<file path="config.mk">
export PLATFORM = asap7
export DESIGN_NAME = decoder_rotflag_seq
export DESIGN_NICKNAME = d
export VERILOG_FILES = /design/src/rtl/decoder_rotflag_pkg.sv /design/src/rtl/decoder_rotflag_opmap.sv /design/src/rtl/decoder_rotflag_seq.sv
export SDC_FILE = /design/constraint.sdc
export NUM_CORES = 1
export LEC_CHECK = 0
export ABC_AREA = 0
export BUFFER_PORTS_ARGS = -buffer_cell BUFx2_ASAP7_75t_R
export CELL_PAD_IN_SITES_DETAIL_PLACEMENT = 1
export CELL_PAD_IN_SITES_GLOBAL_PLACEMENT = 2
export CORE_MARGIN = 1
export CORE_UTILIZATION = 40
export CORNER = TC
export DETAILED_ROUTE_END_ITERATION = 8
export MAX_ROUTING_LAYER = M5
export PLACE_DENSITY_LB_ADDON = 0.1
export SETUP_SLACK_MARGIN = 40.0
export SLEW_MARGIN = 0
export SYNTH_ARGS = -nofsm -noshare
export SYNTH_HDL_FRONTEND = slang
export SYNTH_SLANG_ARGS = --single-unit
</file>
<file path="constraint.sdc">
# times in ps, capacitances in fF
create_clock -name CLK -period 420 [get_ports CLK]
set_clock_uncertainty 10 [all_clocks]
set_input_delay 21 -clock CLK [delete_from_list [all_inputs] [get_ports CLK]]
set_output_delay 21 -clock CLK [all_outputs]
set_load 0.5 [all_outputs]
</file>
<file path="src/rtl/decoder_rotflag_pkg.sv">
// Shared constants and types for the sequential rotate/flag decoder.
// Op ids, FSM states, index selectors, prefix bytes and the decode record layout.
package decoder_rotflag_pkg;

  localparam logic [3:0] OP_NONE = 4'd0;
  localparam logic [3:0] OP_RLC  = 4'd1;
  localparam logic [3:0] OP_RRC  = 4'd2;
  localparam logic [3:0] OP_RL   = 4'd3;
  localparam logic [3:0] OP_RR   = 4'd4;
  localparam logic [3:0] OP_SLA  = 4'd5;
  localparam logic [3:0] OP_SRA  = 4'd6;
  localparam logic [3:0] OP_SLL  = 4'd7;
  localparam logic [3:0] OP_SRL  = 4'd8;
  localparam logic [3:0] OP_CPL  = 4'd9;
  localparam logic [3:0] OP_SCF  = 4'd10;
  localparam logic [3:0] OP_CCF  = 4'd11;

  localparam logic [1:0] IDX_NONE = 2'b00;
  localparam logic [1:0] IDX_IX   = 2'b01;
  localparam logic [1:0] IDX_IY   = 2'b10;

  localparam logic [7:0] PFX_CB = 8'hCB;
  localparam logic [7:0] PFX_DD = 8'hDD;
  localparam logic [7:0] PFX_FD = 8'hFD;

  typedef enum logic [2:0] {
    ST_IDLE = 3'd0,
    ST_CB   = 3'd1,
    ST_IDX  = 3'd2,
    ST_XD   = 3'd3,
    ST_XOP  = 3'd4
  } state_t;

  typedef struct packed {
    logic [3:0] op;
    logic       hit;
    logic       acc_form;
    logic [2:0] reg_f;
    logic [1:0] indexed;
    logic [7:0] disp;
    logic       wb_copy;
    logic       illegal;
    logic [7:0] opcode;
  } rec_t;

  function automatic logic [1:0] idx_of(input logic [7:0] b);
    return (b == PFX_DD) ? IDX_IX : IDX_IY;
  endfunction

endpackage

</file>
<file path="src/rtl/decoder_rotflag_opmap.sv">
// Combinational op lookup: maps the final opcode byte to an op id.
// cb_form selects the CB 00ooorrr table instead of the unprefixed 00eee111 table.
module decoder_rotflag_opmap
  import decoder_rotflag_pkg::*;
(
  input  logic [7:0] opcode,
  input  logic       cb_form,
  input  logic       enable_undoc,
  output logic [3:0] op,
  output logic       illegal
);

  always_comb begin
    op      = OP_NONE;
    illegal = 1'b0;
    if (opcode[7:6] == 2'b00) begin
      if (cb_form) begin
        case (opcode[5:3])
          3'd0: op = OP_RLC;
          3'd1: op = OP_RRC;
          3'd2: op = OP_RL;
          3'd3: op = OP_RR;
          3'd4: op = OP_SLA;
          3'd5: op = OP_SRA;
          3'd6: begin
            if (enable_undoc) op = OP_SLL;
            else              illegal = 1'b1;
          end
          default: op = OP_SRL;
        endcase
      end else if (opcode[2:0] == 3'b111) begin
        // eee=100 is DAA, which is outside this group
        case (opcode[5:3])
          3'd0:    op = OP_RLC;
          3'd1:    op = OP_RRC;
          3'd2:    op = OP_RL;
          3'd3:    op = OP_RR;
          3'd5:    op = OP_CPL;
          3'd6:    op = OP_SCF;
          3'd7:    op = OP_CCF;
          default: op = OP_NONE;
        endcase
      end
    end
  end

endmodule

</file>
<file path="src/rtl/decoder_rotflag_seq.sv">
// Sequential rotate/flag decoder: consumes opcode bytes, tracks CB/DD/FD prefixes
// and emits one registered decode record per instruction.
module decoder_rotflag_seq
  import decoder_rotflag_pkg::*;
#(
  parameter bit ENABLE_INDEX = 1'b1,
  parameter bit ENABLE_UNDOC = 1'b1
) (
  input  logic       CLK,
  input  logic       RESET_N,
  input  logic       Flush,
  input  logic [7:0] In_Byte,
  input  logic       In_Valid,
  output logic       In_Ready,
  output logic       Out_Valid,
  input  logic       Out_Ready,
  output logic [3:0] Out_Op,
  output logic       Out_Hit,
  output logic       Out_AccForm,
  output logic [2:0] Out_Reg,
  output logic [1:0] Out_Indexed,
  output logic [7:0] Out_Disp,
  output logic       Out_WbCopy,
  output logic       Out_Illegal,
  output logic [7:0] Out_Opcode,
  output logic [2:0] dbg_state
);

  // Handshake: a byte transfers when In_Valid & In_Ready & ~Flush at a rising edge;
  // a record transfers when Out_Valid & Out_Ready. Out_Valid holds until taken.
  // With one output register, new bytes are accepted only if that register is
  // empty or is being drained in the same cycle. Flush beats both transfers.

  state_t     state, state_nxt;
  logic [1:0] idx_q, idx_nxt;
  logic [7:0] disp_q, disp_nxt;
  logic       out_valid_q;
  rec_t       rec_q, rec_nxt;
  logic       emit;
  logic       accept;
  logic       is_index_pfx;
  logic [3:0] map_op;
  logic       map_illegal;

  assign In_Ready     = ~out_valid_q | Out_Ready;
  assign accept       = In_Valid & In_Ready & ~Flush;
  assign is_index_pfx = (In_Byte == PFX_DD) || (In_Byte == PFX_FD);

  decoder_rotflag_opmap u_opmap (
    .opcode       (In_Byte),
    .cb_form      ((state == ST_CB) || (state == ST_XOP)),
    .enable_undoc (ENABLE_UNDOC),
    .op           (map_op),
    .illegal      (map_illegal)
  );

  always_comb begin
    state_nxt       = state;
    idx_nxt         = idx_q;
    disp_nxt        = disp_q;
    emit            = 1'b0;
    rec_nxt         = '0;
    rec_nxt.op      = map_op;
    rec_nxt.hit     = (map_op != OP_NONE);
    rec_nxt.illegal = map_illegal;
    rec_nxt.opcode  = In_Byte;
    if (accept) begin
      case (state)
        ST_IDLE: begin
          if (In_Byte == PFX_CB) begin
            state_nxt = ST_CB;
          end else if (ENABLE_INDEX && is_index_pfx) begin
            state_nxt = ST_IDX;
            idx_nxt   = idx_of(In_Byte);
          end else begin
            emit             = 1'b1;
            rec_nxt.acc_form = rec_nxt.hit;
            rec_nxt.reg_f    = rec_nxt.hit ? 3'd7 : 3'd0;
          end
        end
        ST_CB: begin
          emit          = 1'b1;
          rec_nxt.reg_f = In_Byte[2:0];
          state_nxt     = ST_IDLE;
        end
        ST_IDX: begin
          if (is_index_pfx) begin
            idx_nxt = idx_of(In_Byte);
          end else if (In_Byte == PFX_CB) begin
            state_nxt = ST_XD;
          end else begin
            // A prefix has no effect on accumulator forms; only Indexed records it
            emit             = 1'b1;
            rec_nxt.acc_form = rec_nxt.hit;
            rec_nxt.reg_f    = rec_nxt.hit ? 3'd7 : 3'd0;
            rec_nxt.indexed  = idx_q;
            state_nxt        = ST_IDLE;
          end
        end
        ST_XD: begin
          disp_nxt  = In_Byte;
          state_nxt = ST_XOP;
        end
        ST_XOP: begin
          emit            = 1'b1;
          rec_nxt.reg_f   = 3'd6;
          rec_nxt.indexed = idx_q;
          rec_nxt.disp    = disp_q;
          rec_nxt.wb_copy = ENABLE_UNDOC && (In_Byte[2:0] != 3'd6);
          state_nxt       = ST_IDLE;
        end
        default: state_nxt = ST_IDLE;
      endcase
    end
    if (emit) begin
      idx_nxt  = IDX_NONE;
      disp_nxt = 8'h00;
    end
    if (Flush) begin
      state_nxt = ST_IDLE;
      idx_nxt   = IDX_NONE;
      disp_nxt  = 8'h00;
    end
  end

  always_ff @(posedge CLK or negedge RESET_N) begin
    if (!RESET_N) begin
      state  <= ST_IDLE;
      idx_q  <= IDX_NONE;
      disp_q <= 8'h00;
    end else begin
      state  <= state_nxt;
      idx_q  <= idx_nxt;
      disp_q <= disp_nxt;
    end
  end

  always_ff @(posedge CLK or negedge RESET_N) begin
    if (!RESET_N) begin
      out_valid_q <= 1'b0;
      rec_q       <= '0;
    end else if (Flush) begin
      out_valid_q <= 1'b0;
    end else if (emit) begin
      out_valid_q <= 1'b1;
      rec_q       <= rec_nxt;
    end else if (Out_Ready) begin
      out_valid_q <= 1'b0;
    end
  end

  assign Out_Valid   = out_valid_q;
  assign Out_Op      = rec_q.op;
  assign Out_Hit     = rec_q.hit;
  assign Out_AccForm = rec_q.acc_form;
  assign Out_Reg     = rec_q.reg_f;
  assign Out_Indexed = rec_q.indexed;
  assign Out_Disp    = rec_q.disp;
  assign Out_WbCopy  = rec_q.wb_copy;
  assign Out_Illegal = rec_q.illegal;
  assign Out_Opcode  = rec_q.opcode;
  assign dbg_state   = state;

endmodule
</file>
* Yosys cells after proc, flatten, opt, wreduce, memory -nomap -nowiden
Cells that the tools add are included.
Storage, ports and cells: register bits 42
Operators by class: equality and inequality tests 19, multiplexer cells 42, bitwise operators 5, reductions and logical operators 16
Operators with widths (number):
- $pmux 4 s7 | 2
- $mux 8 | 4
- $eq 8x8->1 const B | 3
- $mux 4 | 5
- $eq 3x3->1 const B | 6
- $mux 3 | 6
- $mux 15 | 1
- $mux 2 | 7
- $eq 3x2->1 const B | 4
- $mux 6 | 2
- $pmux 3 s4 | 1
- $mux 9 | 1
- $pmux 3 s3 | 1
- $reduce_bool 3->1 | 3
- $mux 1 | 8
- $ne 4x4->1 const B | 2
- $pmux 2 s2 | 2
- $reduce_bool 4->1 | 2
- $eq 3x1->1 const B | 2
- $logic_not 3->1 | 2
- $ne 3x3->1 const B | 2
- $reduce_and 3->1 | 2
- $reduce_and 2->1 | 2
- $pmux 1 s3 | 1
- 8 further kinds | 11

* Longest topological paths before layout
Gate-level depths: netlist of run 1.
depth after elaboration 11, mapped depth 8, depth with buffers taken out 5

* Hierarchy
From an unflattened synthesis of run 1, not the netlist that was laid out.
Unflattened totals: cells, all modules 235, area total of the unflattened synthesis 34.555 um2
Modules (own cells, without submodules):
- decoder_rotflag_seq | instances 1, cells an instance 207, area each 31.814 um2
- decoder_rotflag_opmap | instances 1, cells an instance 28, area each 2.741 um2

* Least setup slack after synthesis of run 1
Ideal clock, no wire load.
path kind reg-to-reg, start point register state[2], in the netlist dbg_state[2], end point register rec_q (netlist bit Out_Disp[7]), setup time 23.5 ps, data arrival time 236.6 ps, data required time 386.5 ps, setup slack 149.8 ps, stages on the path, launching flop included 9, buffers on the path 3, cells stage by stage DFFASRHQNx1 -> BUFx4f -> NAND2x1 -> OAI22x1 -> AO31x2 -> BUFx6f -> BUFx12f -> OA211x2 -> AOI21x1
Between the ends: longest elaborated chain between the ends 5, elaborated cells between the ends (all ways) 10, classes of those cells eq/ne: 3; mux: 4; reduce/logical: 3
Ends and longest elaborated chain:
- start, declared | line decoder_rotflag_seq.sv:34 | state_t state, state_nxt;
- start signal, assigned | line decoder_rotflag_seq.sv:132 | state <= state_nxt;
- $eq 3x1->1 or $eq 3x3->1 (tied branches) | line decoder_rotflag_seq.sv:68 | case (state)
- $reduce_or 2->1 (no source line)
- $pmux 1 s3 | line decoder_rotflag_seq.sv:68
- $mux 1 | line decoder_rotflag_seq.sv:67 | if (accept) begin
- $reduce_and 2->1 (no source line)
- end signal, assigned | line decoder_rotflag_seq.sv:146 | rec_q <= rec_nxt;
- end, declared | line decoder_rotflag_seq.sv:38 | rec_t rec_q, rec_nxt;
Several ways; a longest one is shown, not always the timed one. A chain may end at the register's enable or synchronous reset.

* Worst setup path in the final report of run 1
start point register state[2], in the netlist dbg_state[2], end point register rec_q (netlist bit Out_WbCopy)
The elaborated chain is that of the path after synthesis.

==> results of run 1 <==
[power breakdown]
group	switching [mW]	internal [mW]	leakage [nW]
clock network	0.0372	0.0360	1.06
registers	0.00594	0.0961	6.69
logic	0.0276	0.0259	19.8
total	0.0707	0.158	27.5
[cells by family (layout without fill, tap and decap cells)]
| kind of cell | count (synthesis) | after routing | synth area share (%) |
|---|---|---|---|
| flip-flops | 42 | 42 | 46.91 |
| AO/OA/AOI/OAI | 65 | 65 | 21.13 |
| other | 2 | 43 | 0.2577 |
| buffers and inverters | 62 | 112 | 11.86 |
| XOR/XNOR | 2 | 2 | 0.9880 |
| AND/OR/NAND/NOR | 68 | 68 | 18.86 |
[worst paths after layout]
kind                              startpoint             end  slack [ps]  depth (start not counted)
max in group asynchronous            RESET_N  Out_Indexed[1]         355                          2
worst max register to register  dbg_state[2]      Out_WbCopy          61                          6
worst min register to register   Out_Disp[1]     Out_Disp[1]          45                          1
worst max-delay path            dbg_state[2]      Out_WbCopy          61                          6
worst min-delay path                 RESET_N     Out_Disp[6]          -2                          2
min in group CLK                  In_Byte[1]       disp_q[1]           8                          3
[stage by stage]
| step | cells | worst slack [ps] |
|---|---|---|
| 3_3_place_gp | 376 | 78.62 |
| 6_report | 398 | 60.95 |
| 5_1_grt | 398 | 46.29 |
| 3_5_place_dp | 376 | 71.90 |
| 4_1_cts | 398 | 66.55 |
| 2_1_floorplan | 282 | 149.8 |
[area by class of cell]
class	count	area [um2]	share of cell area, %
tap	66	1.925	4.701
tie	43	1.881	4.594
inverter	42	1.852	4.523
timing repair buffer	62	4.564	11.15
clock buffer	8	0.8894	2.172
multi-input combinational	135	13.91	33.97
sequential	42	15.92	38.89
[registers in the layout (all words and copies together), names as in the netlist]
| name | flops |
|---|---|
| Out_Indexed | 2 |
| Out_WbCopy | 1 |
| Out_Disp | 8 |
| Out_AccForm | 1 |
| idx_q | 2 |
| Out_Reg | 3 |
| disp_q | 8 |
| Out_Opcode | 8 |
| dbg_state | 3 |
| Out_Valid | 1 |
| Out_Hit | 1 |
| Out_Op | 4 |
[synthesized netlist by cell type, drive strengths merged (2+ instances only)]
master / number / area, um2
DFFASRHQN: 42 / 15.92
INV: 42 / 1.852
AO21: 20 / 1.750
BUF: 20 / 2.172
NAND2: 20 / 1.750
OA211: 17 / 1.983
AND3: 13 / 1.137
AOI21: 13 / 1.516
AND4: 9 / 0.9331
OA21: 7 / 0.7144
NOR2: 5 / 0.4374
OR3: 5 / 0.4374
OR4: 5 / 0.5103
AND2: 4 / 0.3499
AND5: 3 / 0.3499
AO32: 2 / 0.2333
NAND3: 2 / 0.3208
OAI21: 2 / 0.2333
OR2: 2 / 0.1750
[layer usage]
layer	track usage, %	up-vias
M7	-	-
M2	16.38	1402
M5	1.743	0
M4	2.227	25
M6	-	0
M3	14.94	105
M1	-	941
[worst register-to-register path, delay by kind of cell (launching register included)]
| kind | cells | stage delay (ps) |
|---|---|---|
| AOI/OAI and AO/OA | 3 | 108 |
| buffers and inverters | 1 | 43 |
| DFF | 1 | 95 |
| and+or+nand+nor | 2 | 85 |
==> qor.csv, run 1 <==
metric,value,unit
status,"finished, violations left",
violations,negative hold slack,
clk_latency,54,ps
maxCapViolCount,0,
tightestPinTransition,189.7,ps
die-area,125.7,um2
vias,2473,
ir_worst_vdd,1413,uV
area_growth,20.62,%
synth_seq_area_share,46.91,%
path_buf_inv,1,
hold_viol,2,
die_y,11.21,um
crit_path_start_kind,flop,
drive_above_1_share,31.63,%
crit_chain,"NAND2x1, OAI22x1, AO31x2, NAND2x1, BUFx3, AO32x1",
grt_pass1_wl,1.173,mm
cts_setup_buffers,0,
route.m3.wl,349,um
grt_usage,9.433,%
rsz0062_at_grt,no,
rows,33,
max-slew-margin-rel,40.73,%
fin_util,50.05,%
routed_wl,707,um
holdWs,-1.708,ps
critPathTopFamily,compound AO/OA/AOI/OAI gates,
setup_viol,0,
core_area,81.79,um2
max_stage_delay,95,ps
initial_core_util,41.50,%
cts_tree,done,
synth_flop_cell,DFFASRHQNx1,
die_x,11.21,um
antenna_cells,0,
cp-end-kind,flop,
post_dp_cell_area,39.03,um2
post_cts_resized,0,
cts_root_buf,BUFx2,
total_power,228.7,uW
netlist_area,33.94,um2
hpwl,510.1,um
m4WireLength,58,um
ctsHoldBuffers,14,
yosys_warnings,1,
fin_nets,344,
ant_nets,0,
period_needed,359.1,ps
fin_tns_setup,0,ps
final_area,40.94,um2
grt_max_degree,43,
fin_crit_sh,85.49,%
layout_common_cells,"BUFx2 (64), DFFASRHQNx1 (42), TIEHIx1 (42)",
drv_slew,0,
n_fill_cell,603,
cpMostUsedCell,NAND2x1,
fmax,2785,MHz
min_path_type,in -> async,
vias_per_cell,6.214,
syn_avg_cell_area,0.1408,um2
firstDrtPassIters,2,
async_reset_ff_share,100.0,%
ys_types,33,
io_buffers,45,
grt_pass1_vias,2416,
critPathMaxFanout,29,
htree_levels,2,
gp_congestion,0.5604,
final_common_cell,BUFx2,
p_leak,27.54,nW
crit_required,446,ps
io_pins,47,
cpMaxStageDelayCell,DFFASRHQNx1,
path_class,reg -> reg,
clock_path_buffers,2,
drtIter0Drc,43,
overflow,0,
drc,0,
routed.top_layer,M5,
cts_sinks,42,
cts_made_buffers,5,
power.density,5586,nW/um2
synthCells,241,
detail_route.wl_per_cell,1.776,um
cts.clk_slew.worst_paths,38,ps
m2_length,279,um
cp.arrival,385,ps
ys_ff_latch,42,
Power figures use the tool's default switching activity.
==> inputs of run 2 (changes only) <==
Settings changed: ABC_AREA 0 to 1, CORE_UTILIZATION 40 to 41.
==> run 2 against run 1 <==
Net effect: the flow now finishes without violations; non-clock buffer count grew 7; fmax grew 4.5%; combinational power shrank 1%; sequential power shrank 11%; die area grew 5.4%; sequential cell count is the same; wire length grew 4.0%; via count grew 1.5%; critical endpoint is now Out_Op[1]; largest power group unchanged.
==> qor.csv, run 2 <==
metric,value,unit,change
status,"complete, no violations",,
antenna_cells,0,,unchanged
initial_core_util,42.74,%,+1.2 points
yosys.area.top_type,DFFASRHQNx1,,
finalNonFillerCells,435,,+9.3%
rrSetupSlack,76,ps,+15 ps
io_buffers,45,,unchanged
cts.clk_slew.worst_paths,40,ps,+2 ps
clock_path_buffers,2,,unchanged
setup_viol,0,,unchanged
crit_path_start_kind,flop,,
drive_above_1_share,34.88,%,+3.3 points
hold_start,In_Byte[0],,
grt_pass1_wl,1.216,mm,+3.7%
rows,34,,+3.0%
fmax,2910,MHz,+4.5%
cp-end-kind,flop,,
yosys_warnings,1,,unchanged
cts_root_buf,BUFx2,,
post_cts_resized,0,,unchanged
p_leak,32.54,nW,+18%
die_x,11.51,um,+2.7%
final_area,45.34,um2,+11%
p_sw,75.06,uW,+6.1%
io_pins,47,,unchanged
m2_length,320,um,+15%
drc,0,,unchanged
synth.most_common_cell,INVx1,,
netlist_area,37.08,um2,+9.2%
fin_crit_sh,81.82,%,-3.7 points
pre_cts_ws,81.65,ps,+9.756 ps
cts_sinks,42,,unchanged
async_reset_ff_share,100.0,%,unchanged
synth.top_cell.area_share,42.94,%,-4.0 points
path_class,reg -> reg,,
drv_slew,0,,unchanged
syn_avg_cell_area,0.1421,um2,+0.87%
max-slew-margin-rel,46.86,%,+6.1 points
final_common_cell,BUFx2,,
cpMaxStageDelayCell,DFFASRHQNx1,,
setup_ws,76.36,ps,+15.41 ps
holdPathStages,4,,
detail_route.wl_per_cell,1.690,um,-4.9%
ys_ff_latch,42,,unchanged
r2r_start,dbg_state[0],,
grt_pass1_vias,2461,,+1.9%
m4WireLength,34,um,-41%
critPathMaxFanout,21,,-28%
die-area,132.5,um2,+5.4%
gp_congestion,0.5417,,-3.3%
period_needed,343.6,ps,-15.41 ps
core_area,86.75,um2,+6.1%
path_buf_inv,2,,+1
power.density,4750,nW/um2,-15%
area_growth,22.30,%,
synthTopCellsByCount,"INVx1 (45), DFFASRHQNx1 (42), NAND2x1 (24)",,
clkPwrFrac,33.5,%,+1.5 points
vias,2510,,+1.5%
hold_viol,0,,-2
synth_flop_cell,DFFASRHQNx1,,
rsz0062_at_grt,no,,
die_y,11.51,um,+2.7%
ir_worst_vdd,1346,uV,-4.8%
hpwl,549.9,um,+7.8%
holdPathEnd,Out_Opcode[0],,
holdWs,0.5663,ps,+2.275 ps
cts_made_buffers,5,,unchanged
firstDrtPassIters,3,,+1
placed_cells,406,,+8.0%
reg2reg_to,Out_Op[1],,
cp.arrival,374,ps,-11 ps
htree_levels,2,,unchanged
routed_wl,735,um,+4.0%
maxCapViolCount,0,,unchanged
clk_latency,55,ps,about the same
power_frac_seq,41.9,%,-2.7 points
p_sw_share,34.85,%,+3.9 points
grt_usage,9.201,%,-0.23 points
multiInputGateArea,17.26,um2,+24%
vias_per_cell,5.770,,-7.1%
fin_nets,379,,+10%
cpMostUsedCell,NOR2x2,,
crit_chain,"NAND2x2, NOR2x2, NOR2x2, INVx2, OAI21x1, BUFx3, OA21x2",,
tightestPinTransition,170.1,ps,-19.61 ps
fin_util,52.27,%,+2.2 points
ant_nets,0,,unchanged
post_dp_cell_area,42.98,um2,+10%
drtIter0Drc,65,,+51%
ys_types,34,,+3.0%
cts_tree,done,,
n_fill_cell,634,,+5.1%
ff2ff_path_depth,7,,+1
total_power,215.4,uW,-5.8%
fin_tns_setup,0,ps,unchanged
p_int,140.3,uW,-11%
route.m3.wl,359,um,+2.9%
combPwrFrac,24.6,%,+1.2 points
max_stage_delay,100,ps,+5 ps
synth_area_leaders,"DFFASRHQNx1 (43%), OA21x2 (5.8%), NAND2x1 (5.7%)",,
min_path_type,in -> reg,,
synthCells,261,,+8.3%
overflow,0,,unchanged
layout_common_cells,"BUFx2 (71), INVx1 (45), DFFASRHQNx1 (42), TIEHIx1 (42), NAND2x1 (24)",,
synth_seq_area_share,42.94,%,-4.0 points
crit_required,451,ps,+5 ps
regArea,15.92,um2,unchanged
grt_max_degree,38,,-12%
critPathTopFamily,flip-flops,,
## run 2: repair_timing
item / CTS / global route
setup endpoints to repair: 0 / 0
setup buffers: 0 / 0
hold buffers: 20 / 1
hold endpoints to repair: 58 / 1
## run 2: worst register-to-register path, stage by stage (launching register included)
cell	delay (ps)
DFFASRHQNx1	100
NAND2x2	31
NOR2x2	25
NOR2x2	23
INVx2	16
OAI21x1	32
BUFx3	51
OA21x2	41
## run 2: worst max path at each step
stage,start,endpoint,slack (ps),depth (start not counted)
floorplan,dbg_state[1],idx_q[0],126,9
global placement,dbg_state[2],Out_Opcode[0],88,8
detailed placement,dbg_state[0],Out_Opcode[0],82,8
CTS,dbg_state[0],Out_Op[1],77,7
global route,dbg_state[2],Out_Op[1],67,7
finish,dbg_state[0],Out_Op[1],76,7
## run 2: power groups by stage
stage	sequential (mW)	clock [mW]	combinational, mW
5_1_grt	0.0908	0.0760	0.0565
4_1_cts	0.0904	0.0731	0.0535
3_3_place_gp	0.0934	0	0.0498
6_report	0.0903	0.0721	0.0529
3_5_place_dp	0.0933	0	0.0503
2_1_floorplan	0.0927	0	0.0348
## run 2: logic make-up (layout without fill, tap and decap cells)
group                  Yosys count  count (layout)  synth area share [%]
AO/OA/AOI/OAI                   75              75                 22.45
flip-flops                      42              42                 42.94
buffers and inverters           63             128                 10.26
AND/OR/NAND/NOR                 77              77                 23.24
other                            2              43                0.2359
XOR/XNOR                         2               2                0.8651
## run 2: final cells by class
type / count / share of cell area [%]
Tap cell: 68 / 4.373
Inverter: 51 / 5.273
Multi-Input combinational cell: 154 / 38.07
Clock inverter: 1 / 0.1929
Clock buffer: 7 / 1.640
Sequential cell: 42 / 35.11
Timing Repair Buffer: 69 / 11.19
Tie cell: 43 / 4.148
## run 2: metal layers
metal  track usage [%]  part of all wire, %
M7                   -                    0
M6                   -                    0
M5               1.855                  2.7
M4               1.524                  4.6
M3               14.03                   49
M2               17.07                   44
==> inputs of run 3 (changes only) <==
Settings changed: CORE_UTILIZATION 41 to 38.
Clock period 420 ps to 325 ps, I/O delays scaled along.
==> run 3 against run 2 <==
Net effect: wire length increased by 4.6%; count of clock-buffer cells in the layout decreased by 1; critical path depth increased by 1; sequential power increased by 31%; worst hold slack improved by 1.9 ps; global-route usage increased by 0.32 points; register-to-register slack got worse by 45 ps; die area increased by 6.5%; combinational power increased by 45%; critical path type unchanged; highest routed layer unchanged.
==> qor.csv, run 3 (synthesized netlist as in run 2, its figures left out) <==
metric,value,unit,change
status,"complete, no violations",,
path_class,reg -> reg,,
ant_nets,0,,unchanged
max-slew-margin-rel,54.24,%,+7.4 points
drive_above_1_share,43.43,%,+8.6 points
grt_busiest_layer,M2,,
tightestPinTransition,146.4,ps,-23.61 ps
period_needed,293.9,ps,-49.70 ps
drtIter0Drc,27,,-58%
fin_crit_sh,90.44,%,+8.6 points
m3_usage,14.67,%,+0.64 points
rsz0062_at_grt,yes,,
crit_path_start_kind,flop,,
pre_cts_ws,10.27,ps,-71.38 ps
power.density,5706,nW/um2,+20%
use_m4,1.948,%,+0.42 points
hold_viol,0,,unchanged
die_y,11.88,um,+3.2%
htree_levels,2,,unchanged
fin_nets,408,,+7.7%
antenna_cells,0,,unchanged
overflow,0,,unchanged
crit_chain,"BUFx3, NOR3x2, NOR2x2, INVx3, OAI21x1, BUFx6f, NAND2x1, OA21x2",,
routed_wl,769,um,+4.6%
critPathTopFamily,flip-flops,,
hpwl,565,um,+2.7%
grt_pass1_wl,1.297,mm,+6.7%
area_growth,32.80,%,
setup_ws,31.06,ps,-45.30 ps
grt.m2_usage,16.73,%,-0.35 points
fin_util,51.54,%,-0.73 points
firstDrtPassIters,5,,+2
final_common_cell,BUFx2,,
gp_congestion,0.5428,,+0.20%
cp.arrival,324,ps,-50 ps
core_area,95.53,um2,+10%
maxCapViolCount,0,,unchanged
io_buffers,45,,unchanged
n_fill_cell,690,,+8.8%
cts.clk_slew.worst_paths,44,ps,+4 ps
clock_path_buffers,2,,unchanged
clk_latency,57,ps,+2 ps
detail_route.wl_per_cell,1.643,um,-2.8%
cts_made_buffers,5,,unchanged
layout_common_cells,"BUFx2 (75), INVx1 (43), DFFASRHQNx1 (42), TIEHIx1 (42), OA21x2 (21)",,
drv_slew,0,,unchanged
cts_sinks,42,,unchanged
die_x,11.88,um,+3.2%
max_stage_delay,84,ps,-16 ps
fin_tns_setup,0,ps,unchanged
fmax,3402,MHz,+17%
vias,2642,,+5.3%
critPathMaxFanout,6,,-71%
path_buf_inv,3,,+1
cts_tree,done,,
cpMaxStageDelayCell,DFFASRHQNx1,,
initial_core_util,38.81,%,-3.9 points
holdWs,2.431,ps,+1.865 ps
grt_pass1_vias,2631,,+6.9%
io_pins,47,,unchanged
min_path_type,in -> reg,,
cp-end-kind,flop,,
cts_root_buf,BUFx2,,
ir_worst_vdd,1750,uV,+30%
setup_viol,0,,unchanged
drc,0,,unchanged
crit_required,355,ps,-96 ps
rows,36,,+5.9%
grt_max_degree,35,,-7.9%
die-area,141.1,um2,+6.5%
p_leak,39.70,nW,+22%
vias_per_cell,5.645,,-2.2%
grt_usage,9.519,%,+0.32 points
==> run 3: routing by layer <==
layer | wire (um) | up-vias
M7 | 0 | -
M5 | 26 | 0
M1 | - | 1043
M4 | 52 | 28
M3 | 383 | 93
M6 | 0 | 0
M2 | 306 | 1478
==> run 3: layout make-up <==
cell class	instances	area, um2	share of cell area [%]
Inverter	51	2.449	4.975
Tie cell	43	1.881	3.820
Clock inverter	2	0.1895	0.3850
Sequential cell	42	15.92	32.34
Multi-Input combinational cell	154	18.05	36.66
Timing Repair Buffer	98	8.077	16.41
Clock buffer	6	0.5686	1.155
Tap cell	72	2.100	4.264
==> run 3: final timing paths <==
| path | startpoint | to | slack (ps) | depth (start not counted) |
|---|---|---|---|---|
| min reg2reg | disp_q[1] | Out_Disp[1] | 43 | 1 |
| max in group asynchronous | RESET_N | dbg_state[2] | 203 | 5 |
| max | dbg_state[0] | Out_Opcode[1] | 31 | 8 |
| min in group asynchronous | RESET_N | Out_Reg[1] | 12 | 4 |
| max reg2reg | dbg_state[0] | Out_Opcode[1] | 31 | 8 |
| min | Out_Ready | Out_Valid | 2 | 5 |
==> run 3: worst reg2reg max path, stage delays in order (launching register included) <==
cell and delay [ps]:
DFFASRHQNx1 84, BUFx3 37, NOR3x2 17, NOR2x2 18
INVx3 12, OAI21x1 29, BUFx6f 34, NAND2x1 14
OA21x2 23
==> run 3: through the flow <==
stage,power [mW],std cells,area [um2]
after global placement,0.1858,416,43.64
after CTS,0.2814,465,48.76
after detailed placement,0.1863,416,43.64
after global routing,0.2922,468,49.24
final,0.2809,468,49.24
after floorplan,0.1647,302,38.88
==> run 3: report_power, final <==
group / internal [mW] / total (mW) / leakage [nW] / switching, mW
Sequential: 0.111 / 0.118 / 6.51 / 0.00678
Clock: 0.0321 / 0.0863 / 0.878 / 0.0542
Combinational: 0.0361 / 0.0768 / 32.3 / 0.0407
==> run 3: what timing repair did <==
| action | in CTS | in global routing |
|---|---|---|
| setup buffers | 15 | 2 |
| hold buffers | 24 | 1 |
| pin swaps | 25 | 17 |
| gates cloned | 2 | 0 |
| resized for setup | 25 | 4 |
| endpoints found under the setup margin | 37 | 39 |
| endpoints found under the hold margin | 60 | 1 |
